===== src/rtl/register_file.sv =====
// register_file: 2^r x n register file, two combinational read ports, one write port; register 0 reads as zero.
// Define REGFILE_BYPASS_EN to forward same-cycle write data onto matching read ports.
module register_file #(
    parameter int n = 32,
    parameter int r = 5
) (
    input  logic         clk,
    input  logic         rst,
    input  logic         writeEnable,
    input  logic [r-1:0] writeAddr,
    input  logic [n-1:0] writeData,
    input  logic [r-1:0] readAddr1,
    input  logic [r-1:0] readAddr2,
    output logic [n-1:0] readData1,
    output logic [n-1:0] readData2
);
    logic [n-1:0] regs [0:(1<<r)-1];
    logic         wr;

    assign wr = writeEnable && !rst && writeAddr != '0;

    always_ff @(posedge clk or posedge rst)
        if (rst)
            for (int i = 0; i < (1<<r); i++) regs[i] <= '0;
        else if (wr)
            regs[writeAddr] <= writeData;

    always_comb begin
        readData1 = (rst || readAddr1 == '0) ? '0 : regs[readAddr1];
        readData2 = (rst || readAddr2 == '0) ? '0 : regs[readAddr2];
`ifdef REGFILE_BYPASS_EN
        readData1 = (wr && writeAddr == readAddr1) ? writeData : readData1;
        readData2 = (wr && writeAddr == readAddr2) ? writeData : readData2;
`endif
    end
endmodule


===== config.mk =====
export PLATFORM = ihp-sg13g2
export DESIGN_NAME = register_file
export DESIGN_NICKNAME = d
export VERILOG_FILES = /design/src/rtl/register_file.sv
export SDC_FILE = /design/constraint.sdc
export NUM_CORES = 2
export LEC_CHECK = 0
export BUFFER_PORTS_ARGS = -buffer_cell sg13g2_buf_2
export CAP_MARGIN = 20
export CORE_MARGIN = 24
export CORE_UTILIZATION = 60
export CTS_CLUSTER_SIZE = 6
export DETAILED_ROUTE_END_ITERATION = 10
export PLACE_DENSITY_LB_ADDON = 0.12
export SYNTH_ARGS = -nofsm -noshare
export SYNTH_HDL_FRONTEND = slang
export SYNTH_SLANG_ARGS = --single-unit

===== constraint.sdc =====
create_clock -name clk -period 28.7 [get_ports clk]
set_clock_uncertainty 0.1 [all_clocks]
set_input_delay 5.74 -clock clk [delete_from_list [all_inputs] [get_ports clk]]
set_output_delay 5.74 -clock clk [all_outputs]
set_load 0.02 [all_outputs]

==> flow_summary_export.csv <==
group,metric,value,unit
setup_path,path_max_fanout,8,
logic_synthesis,netlist_area,0.1013,mm²
floorplan,io_pins,114,
outcome,run_status,"finished with violations",
final_layout,num-fill-cells,7145,
sta,slew_violations,0,
setup_path,cpPeakStageDelay,0.32,ns
power,vdd_ir_drop_max,1.034,mV
placed_design,place.gp.congestion,0.4960,
sta,worst_slew_pin_slew,1.188,ns
clock_network,clockBufferDepth,4,
sta,finalSetupTns,0,ns
logic_synthesis,ys.flop_type,"dfrbpq_1",
logic_synthesis,synth_top_area_share,47.95,%
sta,hold_viol_final,0,
power,total_power,0.004230,W
floorplan,start_util,60.42,%
setup_path,critPathTopFamily,"buffers and inverters",
logic_synthesis,ys_seq_area_share,47.95,%
route,ant_nets,0,
setup_path,slowest_stage,"buf_1",
worst_hold_path,hp-class,"flop to flop",
clock_network,clock_latency,0.42,ns
route,dr_wl_metal3,123700,µm
floorplan,core,0.1677,mm²
route,wl_per_cell,59.01,µm
final_layout,regMostFlops,"regs",
floorplan,fp.dieArea,0.2107,mm²
logic_synthesis,yosysWarnings,1,
outcome,violations,"fanout limit",
sta,drv_fanout,2,
setup_path,cp.required,22.86,ns
global_routing,antenna_found_initial,0,
route,wl_metal2,121600,µm
final_layout,multi_input_area,0.04402,mm²
setup_path,path_cells,"buf_2 > buf_1 > buf_1 > buf_1 > buf_1 > buf_1 > buf_1 > buf_1 > buf_1 > buf_1 > mux2_1 > a221oi_1 > nand2b_1 > a22oi_1 > buf_2",
floorplan,rows,108,
route,wl_metal4,14450,µm
setup_path,critPathBufInv,11,
clock_network,cts.sinks,992,
global_routing,grt_max_degree,17,
sta,setup_violations,0,
placed_design,io_buffers,113,
sta,rsz0062_at_grt,"false",
global_routing,grt_first_pass_wirelength,365500,µm
logic_synthesis,synth_largest_area_cell,"dfrbpq_1",
final_layout,final_cell_area,0.1089,mm²
clock_network,post_cts.repair.setup_buffers,0,
final_layout,largest_reg_flops,992,
logic_synthesis,netlist_top_cells_area,"dfrbpq_1, mux2_1, mux4_1, buf_8, mux2_2",
floorplan,die_y,459.0,µm
route,routed_wl,260300,µm
clock_network,cts_buffers,215,
sta,fin_crit_sh,51.49,%
logic_synthesis,syn_nets,3914,
route,first_pass_iters,5,
sta,fmax,67.68,MHz
route,vias,38199,
global_routing,grt_usage,15.63,%
final_layout,largestRegisters,"regs: 992 flops",
clock_network,ctsResizeCount,0,
logic_synthesis,syn_inst,3864,
global_routing,grt_overflow,0,
job,maxCapViolations,0,
clock_network,cts_hold_repair.buffers,0,
setup_path,crit_type,"input port to output pin",
final_layout,final_layout_size_suffix_gt1_share,11.27,%
clock_network,cts_tree,"done",
clock_network,root_buffer,"buf_16",
floorplan,die_w,459.0,µm
sta,slew_headroom,52.61,%
route,drt_iter0_drc,3119,
setup_path,critPathArrivalTime,8.94,ns
power,powerDensity,38.86,mW/mm²
route,drcViolationCount,0,
setup_path,endpoint_kind,"output pin",
route,viasPerCell,8.658,
placed_design,hpwlAfterDp,190400,µm
power,power_leakage,4595,nW
logic_synthesis,synth_common_cells,"mux2_1, dfrbpq_1, mux4_1",
placed_design,dpl_cell_area,0.09882,mm²
setup_path,crit_top_cell,"buf_1",
logic_synthesis,synth.avg_cell_area,26.23,µm²
floorplan,tap_cells,0,
clock_network,htree_levels,5,
setup_path,cp-start-kind,"input port",
logic_synthesis,synth.most_common_cell,"mux2_1",
final_layout,area_growth,7.412,%
clock_network,clk_pin_slew,0.02,ns
sta,post-route-min-period,14.78,ns
global_routing,grt_pass1_vias,39016,
final_layout,seq_area,0.04860,mm²
final_layout,fin_nets,4456,
logic_synthesis,synth-seq-cells,992,
logic_synthesis,synth_cell_types,35,
placed cells by master, fill, tap and decap left out, types with 38 or more instances in the layout:
cell,netlist,routed
o21ai_1,77,77
buf_1,138,706
a21oi_1,78,78
buf_2,62,113
nor2_1,64,64
buf_16,42,221
nand2_1,38,38
mux2_2,120,120
mux2_1,1098,1098
mux4_1,346,346
nor2b_1,42,42
dfrbpq_1,992,992
nand2b_1,46,46
a221oi_1,159,159
a22oi_1,119,119
logic make-up after synthesis:
logic type / synth area share [%]
buffers and inverters: 8.614
AND/OR/NAND/NOR: 3.024
multiplexers: 35.03
AO/OA/AOI/OAI: 5.377
flip-flops: 47.95
metrics by stage:
stage          worst slack [ns]  utilization, %  std cells  hold slack, ns
3_3_place_gp              14.11           58.91       4189          0.2176
6_report                  13.92           64.90       4412          0.2280
4_1_cts                   14.01           64.89       4411          0.2288
3_5_place_dp              14.02           58.91       4189          0.2205
5_1_grt                   13.76           64.89       4411          0.2367
2_1_floorplan             1.092               -       3864          0.2065
power by group:
group | switching (W) | total, W | internal, W
Sequential | 0.0000996 | 0.00221 | 0.00211
Clock | 0.000495 | 0.00162 | 0.00112
Combinational | 0.000169 | 0.000401 | 0.000231
per-layer routing:
layer | share of wire (%) | vias up | global-route usage [%]
Metal1 | - | 16998 | -
Metal5 | 0.22 | - | 0.08362
Metal4 | 5.6 | 51 | 0.9769
Metal2 | 47 | 19396 | 35.46
Metal3 | 48 | 1754 | 26.81
layout make-up:
type,count,area share [%]
inverters,9,0.04667
diodes,1,0.005000
flip-flops and latches,992,44.64
repair buffers,819,5.649
clock buffers,221,9.209
clock inverters,1,0.01000
multi-input cells,2369,40.44
path summary, 6_finish.rpt:
kind / from / end / slack, ns / cells past startpoint
setup / recovery: readAddr1[2] / readData1[17] / 13.92 / 15
hold / removal: regs[946] / regs[946] / 0.23 / 1
setup reg to reg: regs[181] / regs[181] / 28.13 / 1
hold reg to reg: regs[946] / regs[946] / 0.23 / 1
max in group asynchronous: rst / regs[490] / 20.21 / 12
min in group asynchronous: rst / regs[766] / 5.90 / 3
Power figures use the tool's default switching activity.
